`src/rtl/countdown_pkg.sv`:
```
// Shared types, constants and time helpers for the countdown timer.
// Optional alarm blink is selected with COUNTDOWN_ALARM_BLINK_EN.
package countdown_pkg;

    localparam int unsigned TIME_W      = 19;
    localparam int unsigned MAX_CS      = 359999;
    localparam int unsigned CS_PER_MIN  = 6000;
    localparam int unsigned CS_PER_SEC  = 100;
    localparam int unsigned SEC_PER_MIN = 60;
    localparam int unsigned BLINK_TICKS = 50;

    typedef enum logic [1:0] {
        StIdle,
        StRun,
        StPause,
        StExpired
    } state_t;

    typedef struct packed {
        logic [3:0] min_tens;
        logic [3:0] min_units;
        logic [3:0] sec_tens;
        logic [3:0] sec_units;
        logic [3:0] cs_tens;
        logic [3:0] cs_units;
    } digits_t;

    function automatic logic [TIME_W-1:0] preset_cs(logic [5:0] mins, logic [5:0] secs);
        return TIME_W'(32'(mins) * CS_PER_MIN + 32'(secs) * CS_PER_SEC);
    endfunction

    function automatic digits_t split_time(logic [TIME_W-1:0] cs);
        int unsigned total;
        int unsigned mins;
        int unsigned secs;
        int unsigned cents;
        digits_t     d;
        total       = 32'(cs);
        mins        = total / CS_PER_MIN;
        secs        = (total / CS_PER_SEC) % SEC_PER_MIN;
        cents       = total % CS_PER_SEC;
        d.min_tens  = 4'(mins / 10);
        d.min_units = 4'(mins % 10);
        d.sec_tens  = 4'(secs / 10);
        d.sec_units = 4'(secs % 10);
        d.cs_tens   = 4'(cents / 10);
        d.cs_units  = 4'(cents % 10);
        return d;
    endfunction

endpackage

```
`src/rtl/countdown_key_edge.sv`:
```
// Two-flop synchronizer for an active-low key plus a falling-edge press pulse.
module countdown_key_edge (
    input  logic clk,
    input  logic rst,
    input  logic key_n,
    output logic press
);

    logic sync1_q;
    logic sync2_q;
    logic prev_q;

    // Reset to the released level so no press appears right after reset.
    always_ff @(posedge clk or posedge rst) begin
        if (rst) begin
            sync1_q <= 1'b1;
            sync2_q <= 1'b1;
            prev_q  <= 1'b1;
        end else begin
            sync1_q <= key_n;
            sync2_q <= sync1_q;
            prev_q  <= sync2_q;
        end
    end

    always_comb begin
        press = prev_q & ~sync2_q;
    end

endmodule

```
`src/rtl/sevenseg_decimal.sv`:
```
// Decimal digit to active-low seven-segment pattern (bit order gfedcba).
module sevenseg_decimal (
    input  logic [3:0] digit,
    output logic [6:0] seg
);

    always_comb begin
        seg = 7'b1111111;
        case (digit)
            4'd0:    seg = 7'b1000000;
            4'd1:    seg = 7'b1111001;
            4'd2:    seg = 7'b0100100;
            4'd3:    seg = 7'b0110000;
            4'd4:    seg = 7'b0011001;
            4'd5:    seg = 7'b0010010;
            4'd6:    seg = 7'b0000010;
            4'd7:    seg = 7'b1111000;
            4'd8:    seg = 7'b0000000;
            4'd9:    seg = 7'b0010000;
            default: seg = 7'b1111111;
        endcase
    end

endmodule

```
`src/rtl/countdown_timer.sv`:
```
// mm:ss.cc countdown timer with key presets, pause and expiry indication.
// Define COUNTDOWN_ALARM_BLINK_EN to blink the LEDs while expired.
module countdown_timer
    import countdown_pkg::*;
#(
    parameter int unsigned CLK_DIV = 500000
) (
    input  logic       clk,
    input  logic       rst,
    input  logic       key3,
    input  logic       key2,
    input  logic       key1,
    input  logic       key0,
    output logic [6:0] hex5,
    output logic [6:0] hex4,
    output logic [6:0] hex3,
    output logic [6:0] hex2,
    output logic [6:0] hex1,
    output logic [6:0] hex0,
    output logic [9:0] led,
    output logic       expired
);

    localparam int unsigned PRESC_W = $clog2(CLK_DIV);
    localparam logic [PRESC_W-1:0] PRESC_LAST = PRESC_W'(CLK_DIV - 1);

    logic press3_raw, press2_raw, press1_raw, press0_raw;
    logic press3, press2, press1, press0;

    countdown_key_edge u_key3 (.clk(clk), .rst(rst), .key_n(key3), .press(press3_raw));
    countdown_key_edge u_key2 (.clk(clk), .rst(rst), .key_n(key2), .press(press2_raw));
    countdown_key_edge u_key1 (.clk(clk), .rst(rst), .key_n(key1), .press(press1_raw));
    countdown_key_edge u_key0 (.clk(clk), .rst(rst), .key_n(key0), .press(press0_raw));

    // Only the highest-priority press in a cycle survives.
    always_comb begin
        press3 = press3_raw;
        press2 = press2_raw & ~press3_raw;
        press1 = press1_raw & ~press3_raw & ~press2_raw;
        press0 = press0_raw & ~(press3_raw | press2_raw | press1_raw);
    end

    state_t              state_q, state_d;
    logic [TIME_W-1:0]   remaining_q, remaining_d;
    logic [TIME_W-1:0]   preset;
    logic [TIME_W-1:0]   preset_load;
    logic [5:0]          preset_min_q, preset_min_d;
    logic [5:0]          preset_sec_q, preset_sec_d;
    logic [PRESC_W-1:0]  presc_q, presc_d;
    logic                tick;

    always_comb begin
        preset = preset_cs(preset_min_q, preset_sec_q);
        tick   = (presc_q == PRESC_LAST);
    end

    always_comb begin
        state_d      = state_q;
        remaining_d  = remaining_q;
        presc_d      = presc_q;
        preset_min_d = preset_min_q;
        preset_sec_d = preset_sec_q;
        preset_load  = '0;
        case (state_q)
            StIdle: begin
                presc_d = '0;
                if (press3) begin
                    if (preset != '0) begin
                        state_d = StRun;
                    end
                end else if (press1) begin
                    preset_min_d = (preset_min_q == 6'd59) ? 6'd0 : preset_min_q + 6'd1;
                end else if (press0) begin
                    preset_sec_d = (preset_sec_q == 6'd59) ? 6'd0 : preset_sec_q + 6'd1;
                end
                preset_load = preset_cs(preset_min_d, preset_sec_d);
                remaining_d = (preset_load > TIME_W'(MAX_CS)) ? TIME_W'(MAX_CS) : preset_load;
            end
            StRun: begin
                if (press3) begin
                    state_d     = StIdle;
                    remaining_d = preset;
                    presc_d     = '0;
                end else if (press2) begin
                    state_d = StPause;
                end else begin
                    presc_d = tick ? '0 : presc_q + 1'b1;
                    if (tick && remaining_q != '0) begin
                        remaining_d = remaining_q - 1'b1;
                        if (remaining_q == TIME_W'(1)) begin
                            state_d = StExpired;
                        end
                    end
                end
            end
            StPause: begin
                if (press3) begin
                    state_d     = StIdle;
                    remaining_d = preset;
                    presc_d     = '0;
                end else if (press2) begin
                    state_d = StRun;
                end
            end
            StExpired: begin
                if (press3) begin
                    state_d     = StIdle;
                    remaining_d = preset;
                    presc_d     = '0;
                end else begin
                    // Keep ticking so the alarm pattern has a time base.
                    presc_d = tick ? '0 : presc_q + 1'b1;
                end
            end
            default: begin
                state_d = StIdle;
            end
        endcase
    end

    always_ff @(posedge clk or posedge rst) begin
        if (rst) begin
            state_q      <= StIdle;
            remaining_q  <= '0;
            presc_q      <= '0;
            preset_min_q <= '0;
            preset_sec_q <= '0;
        end else begin
            state_q      <= state_d;
            remaining_q  <= remaining_d;
            presc_q      <= presc_d;
            preset_min_q <= preset_min_d;
            preset_sec_q <= preset_sec_d;
        end
    end

`ifdef COUNTDOWN_ALARM_BLINK_EN
    localparam int unsigned BLINK_W = $clog2(BLINK_TICKS);

    logic [BLINK_W-1:0] blink_cnt_q, blink_cnt_d;
    logic               blink_on_q, blink_on_d;

    always_comb begin
        blink_cnt_d = blink_cnt_q;
        blink_on_d  = blink_on_q;
        if (state_q != StExpired) begin
            blink_cnt_d = '0;
            blink_on_d  = 1'b1;
        end else if (tick) begin
            if (blink_cnt_q == BLINK_W'(BLINK_TICKS - 1)) begin
                blink_cnt_d = '0;
                blink_on_d  = ~blink_on_q;
            end else begin
                blink_cnt_d = blink_cnt_q + 1'b1;
            end
        end
    end

    always_ff @(posedge clk or posedge rst) begin
        if (rst) begin
            blink_cnt_q <= '0;
            blink_on_q  <= 1'b1;
        end else begin
            blink_cnt_q <= blink_cnt_d;
            blink_on_q  <= blink_on_d;
        end
    end
`endif

    digits_t    digits;
    logic [6:0] seg5, seg4, seg3, seg2, seg1, seg0;

    always_comb begin
        digits = split_time(remaining_q);
    end

    sevenseg_decimal u_dec5 (.digit(digits.min_tens),  .seg(seg5));
    sevenseg_decimal u_dec4 (.digit(digits.min_units), .seg(seg4));
    sevenseg_decimal u_dec3 (.digit(digits.sec_tens),  .seg(seg3));
    sevenseg_decimal u_dec2 (.digit(digits.sec_units), .seg(seg2));
    sevenseg_decimal u_dec1 (.digit(digits.cs_tens),   .seg(seg1));
    sevenseg_decimal u_dec0 (.digit(digits.cs_units),  .seg(seg0));

    always_ff @(posedge clk or posedge rst) begin
        if (rst) begin
            hex5 <= 7'b1000000;
            hex4 <= 7'b1000000;
            hex3 <= 7'b1000000;
            hex2 <= 7'b1000000;
            hex1 <= 7'b1000000;
            hex0 <= 7'b1000000;
        end else begin
            hex5 <= seg5;
            hex4 <= seg4;
            hex3 <= seg3;
            hex2 <= seg2;
            hex1 <= seg1;
            hex0 <= seg0;
        end
    end

    always_comb begin
        expired = (state_q == StExpired);
        led     = '0;
        case (state_q)
            StRun, StPause: led = 10'b1 << digits.sec_units;
`ifdef COUNTDOWN_ALARM_BLINK_EN
            StExpired:      led = blink_on_q ? 10'h3FF : 10'h000;
`else
            StExpired:      led = 10'h3FF;
`endif
            default:        led = '0;
        endcase
    end

endmodule

```
`config.mk`:
```
export PLATFORM = ihp-sg13g2
export DESIGN_NAME = countdown_timer
export DESIGN_NICKNAME = d
export VERILOG_FILES = /design/src/rtl/countdown_pkg.sv /design/src/rtl/countdown_key_edge.sv /design/src/rtl/sevenseg_decimal.sv /design/src/rtl/countdown_timer.sv
export SDC_FILE = /design/constraint.sdc
export NUM_CORES = 1
export LEC_CHECK = 0
export BUFFER_PORTS_ARGS = -buffer_cell sg13g2_buf_2
export CAP_MARGIN = 10
export CELL_PAD_IN_SITES_DETAIL_PLACEMENT = 0
export CELL_PAD_IN_SITES_GLOBAL_PLACEMENT = 1
export CORE_MARGIN = 22
export CORE_UTILIZATION = 50
export DETAILED_ROUTE_END_ITERATION = 16
export GPL_ROUTABILITY_DRIVEN = 0
export HOLD_SLACK_MARGIN = 0.03
export PLACE_DENSITY_LB_ADDON = 0.15
export SYNTH_ARGS = -nofsm -noshare
export SYNTH_HDL_FRONTEND = slang
export SYNTH_SLANG_ARGS = --single-unit
```
`constraint.sdc`:
```
create_clock -name clk -period 7.3 [get_ports clk]
set_input_delay 1.46 -clock clk [delete_from_list [all_inputs] [get_ports clk]]
set_output_delay 1.46 -clock clk [all_outputs]
set_load 0.01 [all_outputs]
```
After elaboration in Yosys (flattened, before gate mapping)
Memories as Yosys holds them, arrays and structs flattened. A register that Yosys moved wholly into a read port is not among the register bits.
Cells that the tools add are included.
Storage, ports and cells
  register bits after elaboration: 64
  bits in writable memories: 0
  ROM bits: 672
  input port bits: 6
  bits in latches: 0
  output and inout bits: 53
  memories kept: 6
  logic and storage cells: 120
Memories
  (name not given): depth 16, width 7, read ports 1, clocked after memory_dff 1, write ports 0, RTL line sevenseg_decimal.sv:9  | case (digit)
  (name not given): depth 16, width 7, read ports 1, clocked after memory_dff 1, write ports 0, RTL line sevenseg_decimal.sv:9
  (name not given): depth 16, width 7, read ports 1, clocked after memory_dff 1, write ports 0, RTL line sevenseg_decimal.sv:9
  (name not given): depth 16, width 7, read ports 1, clocked after memory_dff 1, write ports 0, RTL line sevenseg_decimal.sv:9
  (name not given): depth 16, width 7, read ports 1, clocked after memory_dff 1, write ports 0, RTL line sevenseg_decimal.sv:9
  (name not given): depth 16, width 7, read ports 1, clocked after memory_dff 1, write ports 0, RTL line sevenseg_decimal.sv:9
Cells by class
  reduce and logical (&&, ||, !) cells: 9
  equality and inequality tests: 17
  $add $sub $neg: 6
  $lt $le $gt $ge: 1
  shift operators: 1
  $mul: 4
  div/mod/pow operators: 10
  multiplexer cells: 32
  bitwise logic cells: 17
Operator list (count)
  19-bit 2-to-1 mux: 10
  32-bit by 4-bit divider with 32-bit output (second input constant): 3
  32-bit by 4-bit remainder unit with 32-bit output (second input constant): 3
  19-bit case mux with 4 select lines: 1
  19-bit case mux with 3 select lines: 1
  6-bit 2-to-1 mux: 9
  19-bit by 13-bit adder with 19-bit output: 2
  19-bit nonzero test: 2
  19-bit by 13-bit divider with 32-bit output (second input constant): 1
  19-bit by 7-bit divider with 32-bit output (second input constant): 1
  19-bit by 7-bit remainder unit with 32-bit output (second input constant): 1
  32-bit by 6-bit remainder unit with 32-bit output (second input constant): 1
  6-bit by 9-bit multiplier with 15-bit output (second input constant): 2
  6-bit by 5-bit multiplier with 11-bit output (second input constant): 2
  10-bit case mux with 2 select lines: 1
  19-bit by 1-bit adder with 19-bit output (second input constant): 1
  19-bit by 1-bit == test with 1-bit output (second input constant): 1
  19-bit == test (second input constant): 1
  19-bit > comparator (second input constant): 1
  19-bit by 1-bit subtractor with 19-bit output (second input constant): 1
  2-bit 2-to-1 mux: 9
  6-bit by 1-bit adder with 6-bit output (second input constant): 2
  6-bit == test (second input constant): 2
  1-bit by 4-bit << shifter with 10-bit output (first input constant): 1
  other kinds (16): 38

Depth between registers and ports, before layout
Gate-level depths: netlist (run 1).
  word-level depth: 15
  mapped depth: 55
  gate-level depth less buffers: 32

Hierarchy
Synthesis (run 1) repeated with hierarchy kept, for this count alone.
Second synthesis, totals
  cell total of the unflattened synthesis: 2576
  area total of the unflattened synthesis: 29861.6 sq um
Modules (own cells, without submodules)
  countdown_timer: times used 1, area an instance 27877.0 sq um, cells each 2403, sequential area each 4604.9 sq um
  sevenseg_decimal (u_dec0 ...): times used 4, area an instance 215.9 sq um, cells each 25, sequential area each 0.0 sq um
  countdown_key_edge: times used 4, area an instance 170.6 sq um, cells each 6, sequential area each 147.0 sq um
  sevenseg_decimal (u_dec1): times used 1, area an instance 237.6 sq um, cells each 26, sequential area each 0.0 sq um
  sevenseg_decimal (u_dec5): times used 1, area an instance 201.4 sq um, cells each 23, sequential area each 0.0 sq um

Worst setup path before layout (run 1)
No wires, ideal clock.
  kind: register to output
  start point: reg remaining_q[15]
  end point: out led[0]
  arrival: 5.467 ns
  path buffers: 18
  stages on the path, launching flop included: 50
  path slack: 0.373 ns
  data required time: 5.840 ns
  path through: dfrbpq_1 buf_8 buf_16 nor3_2 nand3_1 nand4_1 buf_4 a221oi_1 or4_1 buf_1 nor3_1 mux2_1 buf_4 nor4_2 or4_1 buf_2 nand3_1 a21oi_1 [14 not listed] buf_2 nand4_1 buf_2 and4_1 buf_2 a21oi_2 buf_4 o21ai_1 a22oi_1 buf_4 nor3_1 nor2_1 buf_4 nand4_1 nand4_1 buf_1 nand3_1 a22oi_1
On the way
  longest elaborated chain between the ends: 5
RTL lines
  start, declared: RTL line countdown_timer.sv:44  | logic [TIME_W-1:0] remaining_q, remaining_d;
  start signal, assigned: RTL line countdown_timer.sv:130  | remaining_q <= remaining_d;
  19-bit by 7-bit divider with 32-bit output: RTL line countdown_pkg.sv:40  | secs = (total / CS_PER_SEC) % SEC_PER_MIN;
  32-bit by 6-bit remainder unit with 32-bit output: RTL line countdown_pkg.sv:40
  32-bit by 4-bit remainder unit with 32-bit output: RTL line countdown_pkg.sv:45  | d.sec_units = 4'(secs % 10);
  1-bit by 4-bit << shifter with 10-bit output: RTL line countdown_timer.sv:206  | StRun, StPause: led = 10'b1 << digits.sec_units;
  10-bit case mux with 2 select lines: RTL line countdown_timer.sv:205  | case (state_q)
  end, declared: RTL line countdown_timer.sv:20  | output logic [9:0] led,
No other way between the ends.

Worst setup path in the final report (run 1)
  start point: reg remaining_q[18]
  end point: out led[9]
The elaborated chain is that of the path after synthesis.

==> results of run 1 <==
==> flip-flops by register name, indices dropped and copies added, names as in the netlist, 2 cells and up <==
| signal | cells |
|---|---|
| hex0 | 7 |
| hex1 | 7 |
| hex2 | 7 |
| hex3 | 6 |
| hex4 | 7 |
| hex5 | 7 |
| presc_q | 19 |
| preset_min_q | 6 |
| preset_sec_q | 6 |
| remaining_q | 19 |
| state_q | 2 |
==> repair_timing <==
action	4_1_cts	5_1_grt
setup buffers	120	129
setup endpoints to repair	10	19
pin swaps	74	128
resized for setup	60	100
==> per-layer routing <==
| layer | global-route usage (%) | vias up | wire length (um) |
|---|---|---|---|
| Metal1 | - | 9892 | - |
| Metal2 | 27.8 | 9486 | 37900 |
| Metal3 | 17.8 | 1091 | 33700 |
| Metal5 | 0 | - | 150 |
| Metal4 | 0.486 | 34 | 6140 |
==> per-stage QoR <==
step / instances / hold slack (ns)
3_3_place_gp: 2693 / 0.185
3_5_place_dp: 2693 / 0.184
5_1_grt: 2958 / 0.195
6_report: 2958 / 0.194
4_1_cts: 2837 / 0.193
2_1_floorplan: 2683 / 0.184
==> Yosys cell counts, types with 29 or more instances <==
cell	number
o21ai_1	324
nand2_1	288
nor2_1	268
buf_1	261
a21oi_1	190
xnor2_1	143
dfrbpq_1	105
nand3_1	102
a221oi_1	93
inv_1	92
a21o_1	87
a22oi_1	83
nor3_1	80
buf_2	64
and2_1	60
mux2_1	55
nand2b_1	50
nand4_1	47
xor2_1	33
buf_4	31
or2_1	30
nor2b_1	29
==> critical path: cells and delay by family (launching register included) <==
family                 cells  cell delay [ns]
AO/OA/AOI/OAI             14             2.08
buffers and inverters     12             1.37
flip-flops                 1             0.22
AND/OR/NAND/NOR           16             2.14
==> cells by family (layout without fill, tap and decap cells) <==
kind of cell    Yosys count  count (layout)  synth area share (%)
xor+xnor                176             176                  8.44
simple gates           1101            1101                  32.0
flops                   105             105                  17.0
mux                      56              56                  3.42
compound gates          782             782                  26.7
buf+inv                 463             738                  12.4
==> layout make-up <==
cell class                 instances  area [um^2]
fill                            3529        26200
multi-input combinational       2115        21800
sequential                       105         5150
timing repair buffer             619         4960
clock buffer                      17          749
inverter                          95          524
clock inverter                     7         38.1
==> worst paths after layout <==
kind	endpoint	depth (start not counted)	startpoint	slack, ns
worst min register to register	u_key2.sync2_q	0	u_key2.sync1_q	0.19
worst min-delay path	u_key2.sync2_q	0	u_key2.sync1_q	0.19
min in group asynchronous	presc_q[18]	2	rst	1.49
max in group asynchronous	remaining_q[18]	6	rst	4.86
worst max register to register	hex1[6]	47	remaining_q[18]	0.19
worst max-delay path	led[9]	42	remaining_q[18]	-0.29
==> key figures, run 1 <==
Run status
  • Status: finished with violations
  • Failing checks: fanout limit, setup timing

Floorplanning
  • Die Area: approximately 0.084 mm^2
  • Core box area: 0.0595 mm^2
  • # IOs: 59
  • Tapcells: 0
  • Die width: 290 um
  • Initial core utilization: between 50% and 60%
  • Die Height: approximately 290 um
  • Cell Rows: 64

Clocking
  • Post-cts hold buffer count: 0
  • Clock latency on the worst-skew pair: 0.32 ns
  • Cts bufs inserted: 17
  • H-tree depth: 4
  • Clock sink count: around 110
  • CTS tree: done
  • CTS root buf: buf_8
  • Longest Clk Path Bufs: 2
  • Clock transition at the registers of the reported paths: 0.03 ns

Detailed routing
  • Residual DRC: 0
  • Final WL: 77800 um
  • Routed via count: 20503
  • Drt first pass iters: 5
  • DR WL/cell: 26.3 um
  • DRT antenna net count: 0
  • Vias/cell: 6.93
  • 1st-iter DRT viols: 1606

Timing
  • Fin worst setup slack: -0.289 ns
  • Minimum clock period: 7.59 ns
  • Final setup TNS: -2.55 ns
  • Clock skew: 0.0362 ns
  • Worst Max-Slew Pin Slew: 0.626 ns
  • Final setup vio count: 10
  • Slew HR: around three quarters
  • Max-fanout violation count: 1
  • Crit share post-route: 104%
  • Max-slew violation count: 0
  • Final Hold Viols: 0
  • RSZ-0062 raised after global routing: yes
  • Fmax: 132 MHz

Placed design
  • # port buffers: 58
  • HPWL Detailed: around 59000 um
  • Placed cell area: about 0.030 mm^2
  • Setup slack at placement: -0.508 ns

Final layout
  • Most common cell after layout, fill and taps aside: buf_1
  • Util after Layout: 55.9%
  • Inserted Diodes: 0
  • Share of cells above drive strength 1: 9.97%
  • Fin area: 0.0332 mm^2
  • Area grow syn2layout: 9.88%
  • Fin nets: 2959
  • Commonest cells after routing, fill and taps aside: 469 x buf_1, 324 x o21ai_1, 275 x nand2_1

Yosys
  • Flops & latches, synth: 105
  • Register area share after synthesis: 17.0%
  • Synth warn: 1
  • Synth area leaders: dfrbpq_1 17%, o21ai_1 9.7%, nand2_1 6.9%
  • Cell taking the most area after synthesis: dfrbpq_1
  • Synthesized area: 0.0303 mm^2
  • Mapped Cells: 2683
  • Post-synth top flop: dfrbpq_1
  • Synth Net Count: 2689
  • Netlist cell types: 37
  • Avg Inst Size Synth: 11.3 um^2
  • Share of the synthesized area in the top cell type: around 17%

Worst setup path
  • CP dominant cell by count: o21ai_1
  • Setup crit end kind: primary output
  • Critical Path Start Type: flop
  • Worst setup path class: reg2out
  • CP max stage delay: 0.25 ns
  • CP max stage cell: a221oi_1
  • Critical Path AT: 6.13 ns
  • WP data required: ~5.8 ns
  • Crit path max fanout: 8

Hold path
  • Min-delay worst type: reg2reg

Flow run
  • MaxCap Viol Count: 0

Global route
  • Overflow after GRT: 0
  • Vias in the first global route: roughly 19000
  • Initial antenna violation count: 0
  • Gr usage total: 11.3%
  • Pin count of the biggest net entering global routing: 17
  • First-pass GRT wire length: roughly 120000 um
Power of run 1 is not shown: default switching activity piles up to over one toggle a cycle in this logic, so the estimate is an artifact.
==> inputs of run 2 (changes only) <==
--- a/config.mk
+++ b/config.mk
@@ -7,14 +7,13 @@
 export LEC_CHECK = 0
 export BUFFER_PORTS_ARGS = -buffer_cell sg13g2_buf_2
 export CAP_MARGIN = 10
-export CELL_PAD_IN_SITES_DETAIL_PLACEMENT = 0
-export CELL_PAD_IN_SITES_GLOBAL_PLACEMENT = 1
 export CORE_MARGIN = 22
-export CORE_UTILIZATION = 50
+export CORE_UTILIZATION = 60
 export DETAILED_ROUTE_END_ITERATION = 16
 export GPL_ROUTABILITY_DRIVEN = 0
 export HOLD_SLACK_MARGIN = 0.03
 export PLACE_DENSITY_LB_ADDON = 0.15
 export SYNTH_ARGS = -nofsm -noshare
 export SYNTH_HDL_FRONTEND = slang
+export SYNTH_HIERARCHICAL = 1
 export SYNTH_SLANG_ARGS = --single-unit
==> run 2 against run 1 <==
Net effect:
- the flow still finishes with violations (fanout limit, setup timing)
- flip-flop and latch count up 1
- utilization up 8.3 points
- routed wire length down 15%
- synthesized area down 1.3%
- synthesized cell count down 4.0%
- global-route usage down 0.24 points
- maximum frequency up 2.4%
- critical path depth down 1
- non-clock buffer count down 128
- sequential share of layout area up 1.1 points
==> key figures, run 2 <==
Run status
  • Status: finished with violations
  • Failing checks: fanout limit, setup timing

Final layout
  • Commonest cells after routing, fill and taps aside: 366 x buf_1, 271 x o21ai_1, 267 x nand2_1
  • Sequential Area: 0.00521 mm^2 (+1.1%)
  • Area grow syn2layout: 4.92%
  • Largest regs: presc_q x19, remaining_q x19
  • Fin nets: 2766 (-6.5%)
  • Share of cells above drive strength 1: 10.6% (+0.59 points)
  • Area of the multi-input gates: 0.0206 mm^2 (-5.6%)
  • Fin area: 0.0313 mm^2 (-5.8%)
  • Inserted Diodes: 0 (unchanged)
  • Final std cells w/o fill: 2764 (-6.6%)
  • Most common cell after layout, fill and taps aside: buf_1
  • Layout fillers: 2621 (-26%)

Floorplanning
  • # IOs: 59 (unchanged)
  • Die width: 267 um (-7.9%)
  • Cell Rows: 58 (-9.4%)
  • Die Height: 267 um (-7.9%)
  • Core box area: 0.0488 mm^2 (-18%)
  • Tapcells: 0 (unchanged)
  • Initial core utilization: 61.2% (+10 points)
  • Die Area: 0.0713 mm^2 (-15%)

Worst setup path
  • CP max stage cell: nand4_1
  • CP max stage delay: 0.25 ns (about the same)
  • Reg2Reg Setup Slack: 0.46 ns (+0.27 ns)
  • WP data required: 5.84 ns (about the same)
  • CP dominant cell by count: buf_2
  • Critical Path Source: remaining_q[18]
  • Critical Path AT: 5.95 ns (-0.18 ns)
  • Setup crit end kind: primary output
  • Critical Path Start Type: flop
  • Crit Reg-Reg Startpoint: remaining_q[16]
  • Worst setup path class: reg2out
  • Crit path max fanout: 7 (-1)

Timing
  • Worst Max-Slew Pin Slew: 0.530 ns (-0.0961 ns)
  • Fmax: 135 MHz (+2.4%)
  • Worst hold slack: 0.196 ns (+0.00194 ns)
  • Max-slew violation count: 0 (unchanged)
  • Clock skew: 0.0104 ns (-0.0258 ns)
  • Final Hold Viols: 0 (unchanged)
  • Slew HR: 78.9% (+3.8 points)
  • Crit share post-route: 102% (-2.4 points)
  • Final setup vio count: 10 (unchanged)
  • Fin worst setup slack: -0.113 ns (+0.176 ns)
  • Max-fanout violation count: 1 (unchanged)
  • Minimum clock period: 7.41 ns (-0.176 ns)

Clocking
  • CTS tree: done
  • H-tree depth: 4 (unchanged)
  • Longest Clk Path Bufs: 2 (unchanged)
  • Clock latency on the worst-skew pair: 0.30 ns (-0.02 ns)
  • Clock sink count: 106 (+0.95%)
  • CTS root buf: buf_8
  • Cts bufs inserted: 17 (unchanged)
  • Post-cts hold buffer count: 0 (unchanged)
  • Clock transition at the registers of the reported paths: 0.03 ns (about the same)

Yosys
  • Netlist cell types: 45 (+22%)
  • Cell taking the most area after synthesis: dfrbpq_1
  • Synth area leaders: dfrbpq_1 17%, o21ai_1 8.2%, nand2_1 6.7%
  • Avg Inst Size Synth: 11.6 um^2 (+2.8%)
  • Most frequent cell after synthesis: nand2_1
  • Mapped Cells: 2576 (-4.0%)
  • Flops & latches, synth: 106 (+0.95%)
  • Post-synth top flop: dfrbpq_1
  • Share of the synthesized area in the top cell type: 17.4% (+0.39 points)
  • Register area share after synthesis: 17.4% (+0.39 points)
  • Ranking of synthesized cells by instance count: 276 x nand2_1, 271 x o21ai_1, 244 x nor2_1, 195 x a21oi_1, 171 x buf_1
  • Synthesized area: 0.0299 mm^2 (-1.3%)
  • Synth warn: 13 (+12)

Global route
  • Overflow after GRT: 0 (unchanged)
  • Vias in the first global route: 16641 (-10%)
  • GR Layer Usage Metal3: 16.8% (-1.0 points)
  • Grt peak-use layer: Metal2
  • Gr usage total: 11.0% (-0.24 points)
  • First-pass GRT wire length: 101000 um (-14%)
  • Initial antenna violation count: 0 (unchanged)
  • Metal2 usage: 28.2% (+0.37 points)
  • Pin count of the biggest net entering global routing: 17 (unchanged)
  • Metal4 Use GR: 0.367% (-0.12 points)

Placed design
  • # port buffers: 58 (unchanged)
  • Placed cell area: 0.0283 mm^2 (-5.5%)
  • Cells after DPL: 2514 (-6.6%)
  • HPWL Detailed: 48400 um (-18%)

Hold path
  • Min-delay worst type: reg2reg
  • Hold_sp: u_key3/sync1_q

Detailed routing
  • DR WL/cell: 23.9 um (-9.2%)
  • Vias/cell: 6.85 (-1.2%)
  • Drt first pass iters: 7 (+2)
  • Routed via count: 18931 (-7.7%)
  • 1st-iter DRT viols: 1741 (+8.4%)
  • DRT antenna net count: 0 (unchanged)
  • Residual DRC: 0 (unchanged)
  • Final WL: 66000 um (-15%)

Flow run
  • MaxCap Viol Count: 0 (unchanged)
-- run 2: repair_timing --
action | in CTS | in global routing
setup buffers | 41 | 186
gates resized for setup | 12 | 126
endpoints found under the setup margin | 10 | 24
pin swaps | 30 | 136
gates cloned | 0 | 0
-- run 2: final timing paths --
check | endpoint | depth (start not counted)
min reg2reg | u_key3/sync2_q | 0
min | u_key3/sync2_q | 0
max in group asynchronous | hex5[4] | 7
max | led[9] | 41
min in group asynchronous | u_key2/sync1_q | 2
max reg2reg | hex0[6] | 45
-- run 2: layout make-up --
type                       instances  area share [%]
multi-input combinational       2011            65.7
sequential                       106            16.6
timing repair buffer             491            12.7
clock buffer                      17            2.39
inverter                         126            2.26
tie                                7           0.162
clock inverter                     6           0.104
-- run 2: critical path, delay by kind of cell (launching register included) --
kind                      cells  cell delay, ns
muxes                         1            0.16
buffers and inverters        11            1.18
xor gates and xnor gates      2            0.29
and+or+nand+nor              16            2.23
DFF                           1            0.20
AOI/OAI and AO/OA            11            1.57
-- run 2: stage by stage --
stage | setup TNS, ns | util, % | setup WS (ns)
6_report | -0.572 | 64.2 | -0.113
5_1_grt | -4.12 | 64.2 | -0.439
4_1_cts | 0 | 60.4 | 0.00391
3_5_place_dp | -0.389 | 58.0 | -0.0827
3_3_place_gp | 0 | 58.0 | 0.0881
2_1_floorplan | 0 | - | 0.610
-- run 2: cells by family after synthesis --
group | share of synthesized area (%)
AND/OR/NAND/NOR | 31.5
flip-flops | 17.4
other | 0.0243
multiplexers | 3.30
buffers and inverters | 14.4
XOR/XNOR | 7.63
AO/OA/AOI/OAI | 25.7
-- run 2: metal layers --
layer	vias up	wire length, um	share of wire [%]
Metal1	9261	-	-
Metal2	8565	33000	50
Metal3	1079	27400	41
Metal5	-	130	0.20
Metal4	26	5480	8.3
Power of run 2 is left out for the same reason.
==> inputs of run 3 (changes only) <==
==> constraint.sdc (replaced) <==
create_clock -name clk -period 7.3 [get_ports clk]
set_input_delay 0 -clock clk [delete_from_list [all_inputs] [get_ports clk]]
set_output_delay 0 -clock clk [all_outputs]
set_load 0.01 [all_outputs]
==> run 3 against run 2 <==
Net effect:
- the run ends with fanout limit unresolved
- die area did not move
- hold slack got worse by 0.026 ns
- design area is 6.3% lower
- flip-flop and latch count unchanged
- via count down 4.7%
- global-route usage fell by 0.10 points
- clock skew up 0.0016 ns
- non-clock buffer count decreased by 203
- maximum frequency is 7.6% higher
- critical path type is now reg2reg
==> key figures, run 3 (synthesis results as in run 2) <==
Run status
  • Status: finished with violations
  • Failing checks: fanout limit

Worst setup path
  • Reg-to-Reg End: hex0[3]
  • CP max stage delay: 0.31 ns (+0.06 ns)
  • Worst setup path class: reg2reg
  • Setup crit end kind: flop
  • Crit Reg-Reg Startpoint: remaining_q[13]
  • CP max stage cell: a221oi_1
  • Reg2Reg Setup Slack: 0.41 ns (-0.05 ns)
  • WP data required: 7.47 ns (+1.63 ns)
  • Reg2Reg Depth: 43 (-4.4%)
  • CP endpoint: hex0[3]
  • Crit path max fanout: 8 (+1)
  • Critical Path Source: remaining_q[13]
  • Critical Path Start Type: flop
  • Critical Path AT: 7.06 ns (+1.11 ns)

Timing
  • Worst hold slack: 0.170 ns (-0.0256 ns)
  • Clock skew: 0.0120 ns (+0.00161 ns)
  • Max-fanout violation count: 1 (unchanged)
  • Crit share post-route: 94.4% (-7.1 points)
  • Worst Max-Slew Pin Slew: 0.513 ns (-0.0169 ns)
  • Max-slew violation count: 0 (unchanged)
  • Final setup vio count: 0 (-10)
  • Fmax: 145 MHz (+7.6%)
  • Minimum clock period: 6.89 ns (-0.521 ns)
  • Slew HR: 79.5% (+0.67 points)
  • Final Hold Viols: 0 (unchanged)

Final layout
  • Fin area: 0.0294 mm^2 (-6.3%)
  • Largest regs: presc_q x19, remaining_q x19
  • Fin nets: 2563 (-7.3%)
  • Share of cells above drive strength 1: 6.44% (-4.1 points)
  • Area of the multi-input gates: 0.0204 mm^2 (-1.1%)
  • Layout fillers: 2873 (+9.6%)
  • Sequential Area: 0.00519 mm^2 (-0.24%)
  • Most common cell after layout, fill and taps aside: nand2_1
  • Util after Layout: 60.1% (-4.0 points)
  • Inserted Diodes: 0 (unchanged)
  • Area grow syn2layout: -1.68%
  • Commonest cells after routing, fill and taps aside: 275 x nand2_1, 271 x o21ai_1, 243 x nor2_1
  • Final std cells w/o fill: 2561 (-7.3%)

Placed design
  • HPWL Detailed: 48300 um (-0.16%)
  • Placed cell area: 0.0281 mm^2 (-0.85%)
  • # port buffers: 58 (unchanged)
  • Cells after DPL: 2481 (-1.3%)

Detailed routing
  • 1st-iter DRT viols: 1555 (-11%)
  • Vias/cell: 7.05 (+2.9%)
  • DRT antenna net count: 0 (unchanged)
  • DR WL/cell: 24.1 um (+0.81%)
  • Routed via count: 18044 (-4.7%)
  • Drt first pass iters: 5 (-2)
  • Residual DRC: 0 (unchanged)
  • Final WL: 61700 um (-6.6%)

Floorplanning
  • Initial core utilization: 61.2% (unchanged)
  • Die width: 267 um (unchanged)
  • # IOs: 59 (unchanged)
  • Tapcells: 0 (unchanged)
  • Die Area: 0.0713 mm^2 (unchanged)
  • Cell Rows: 58 (unchanged)
  • Die Height: 267 um (unchanged)
  • Core box area: 0.0488 mm^2 (unchanged)

Clocking
  • CTS tree: done
  • CTS root buf: buf_8
  • Clock sink count: 106 (unchanged)
  • H-tree depth: 4 (unchanged)
  • Clock latency on the worst-skew pair: 0.30 ns (about the same)
  • Cts bufs inserted: 17 (unchanged)
  • Longest Clk Path Bufs: 2 (unchanged)
  • Clock transition at the registers of the reported paths: 0.03 ns (about the same)

Global route
  • Overflow after GRT: 0 (unchanged)
  • Initial antenna violation count: 0 (unchanged)
  • Gr usage total: 10.9% (-0.10 points)
  • First-pass GRT wire length: 99500 um (-1.0%)
  • Vias in the first global route: 16509 (-0.79%)
  • Pin count of the biggest net entering global routing: 17 (unchanged)

Hold path
  • Min-delay worst type: in2reg

Flow run
  • MaxCap Viol Count: 0 (unchanged)
## run 3: cell count changes in the layout (fill, tap and decap cells not counted), moves of 10 or more
cell and change:
a21o_2 -11, buf_8 -12, buf_1 -153, buf_2 -39
a21o_1 +11, a21oi_1 +10, a21oi_2 -10
## run 3: worst max-delay path: cells and delay by family, from the launching register on
| kind | cells | cell delay, ns |
|---|---|---|
| XOR/XNOR | 1 | 0.25 |
| flip-flops | 1 | 0.27 |
| AO/OA/AOI/OAI | 16 | 2.50 |
| AND/OR/NAND/NOR | 16 | 2.29 |
| buffers and inverters | 9 | 1.22 |
| multiplexers | 1 | 0.26 |
## run 3: cell type report
| class | instances | area share, % |
|---|---|---|
| multi-input combinational | 2011 | 69.4 |
| sequential | 106 | 17.7 |
| timing repair buffer | 288 | 7.72 |
| clock buffer | 17 | 2.55 |
| inverter | 126 | 2.37 |
| tie | 7 | 0.173 |
| clock inverter | 6 | 0.111 |
## run 3: metal layers
layer,vias to the layer above,global-route usage [%],wire length [um]
Metal5,-,0.0669,134
Metal4,14,0.361,4170
Metal3,880,16.4,26300
Metal1,8842,-,-
Metal2,8308,28.2,31100
## run 3: per-stage QoR
stage | setup slack, ns | setup TNS, ns
after floorplan | 1.54 | 0
after global placement | 0.462 | 0
after detailed placement | 0.105 | 0
after CTS | 0.0814 | 0
after global routing | -0.0885 | -0.277
final | 0.407 | 0
## run 3: how the worst min path moves through the flow
stage / start / slack, ns / end / cells after the start
2_1_floorplan: key0 / 0.05 / u_key0/sync1_q / 1
6_report: key1 / 0.17 / u_key1/sync1_q / 3
3_5_place_dp: key0 / 0.11 / u_key0/sync1_q / 2
3_3_place_gp: key3 / 0.11 / u_key3/sync1_q / 2
5_1_grt: key1 / 0.15 / u_key1/sync1_q / 3
4_1_cts: key2 / 0.13 / u_key2/sync1_q / 3
## run 3: what timing repair did
item	in CTS	in global routing
setup buffers	0	52
hold buffers	5	0
endpoints found under the setup margin	0	38
resized for setup	0	4
endpoints found under the hold margin	16	0
Power of run 3 is left out for the same reason.
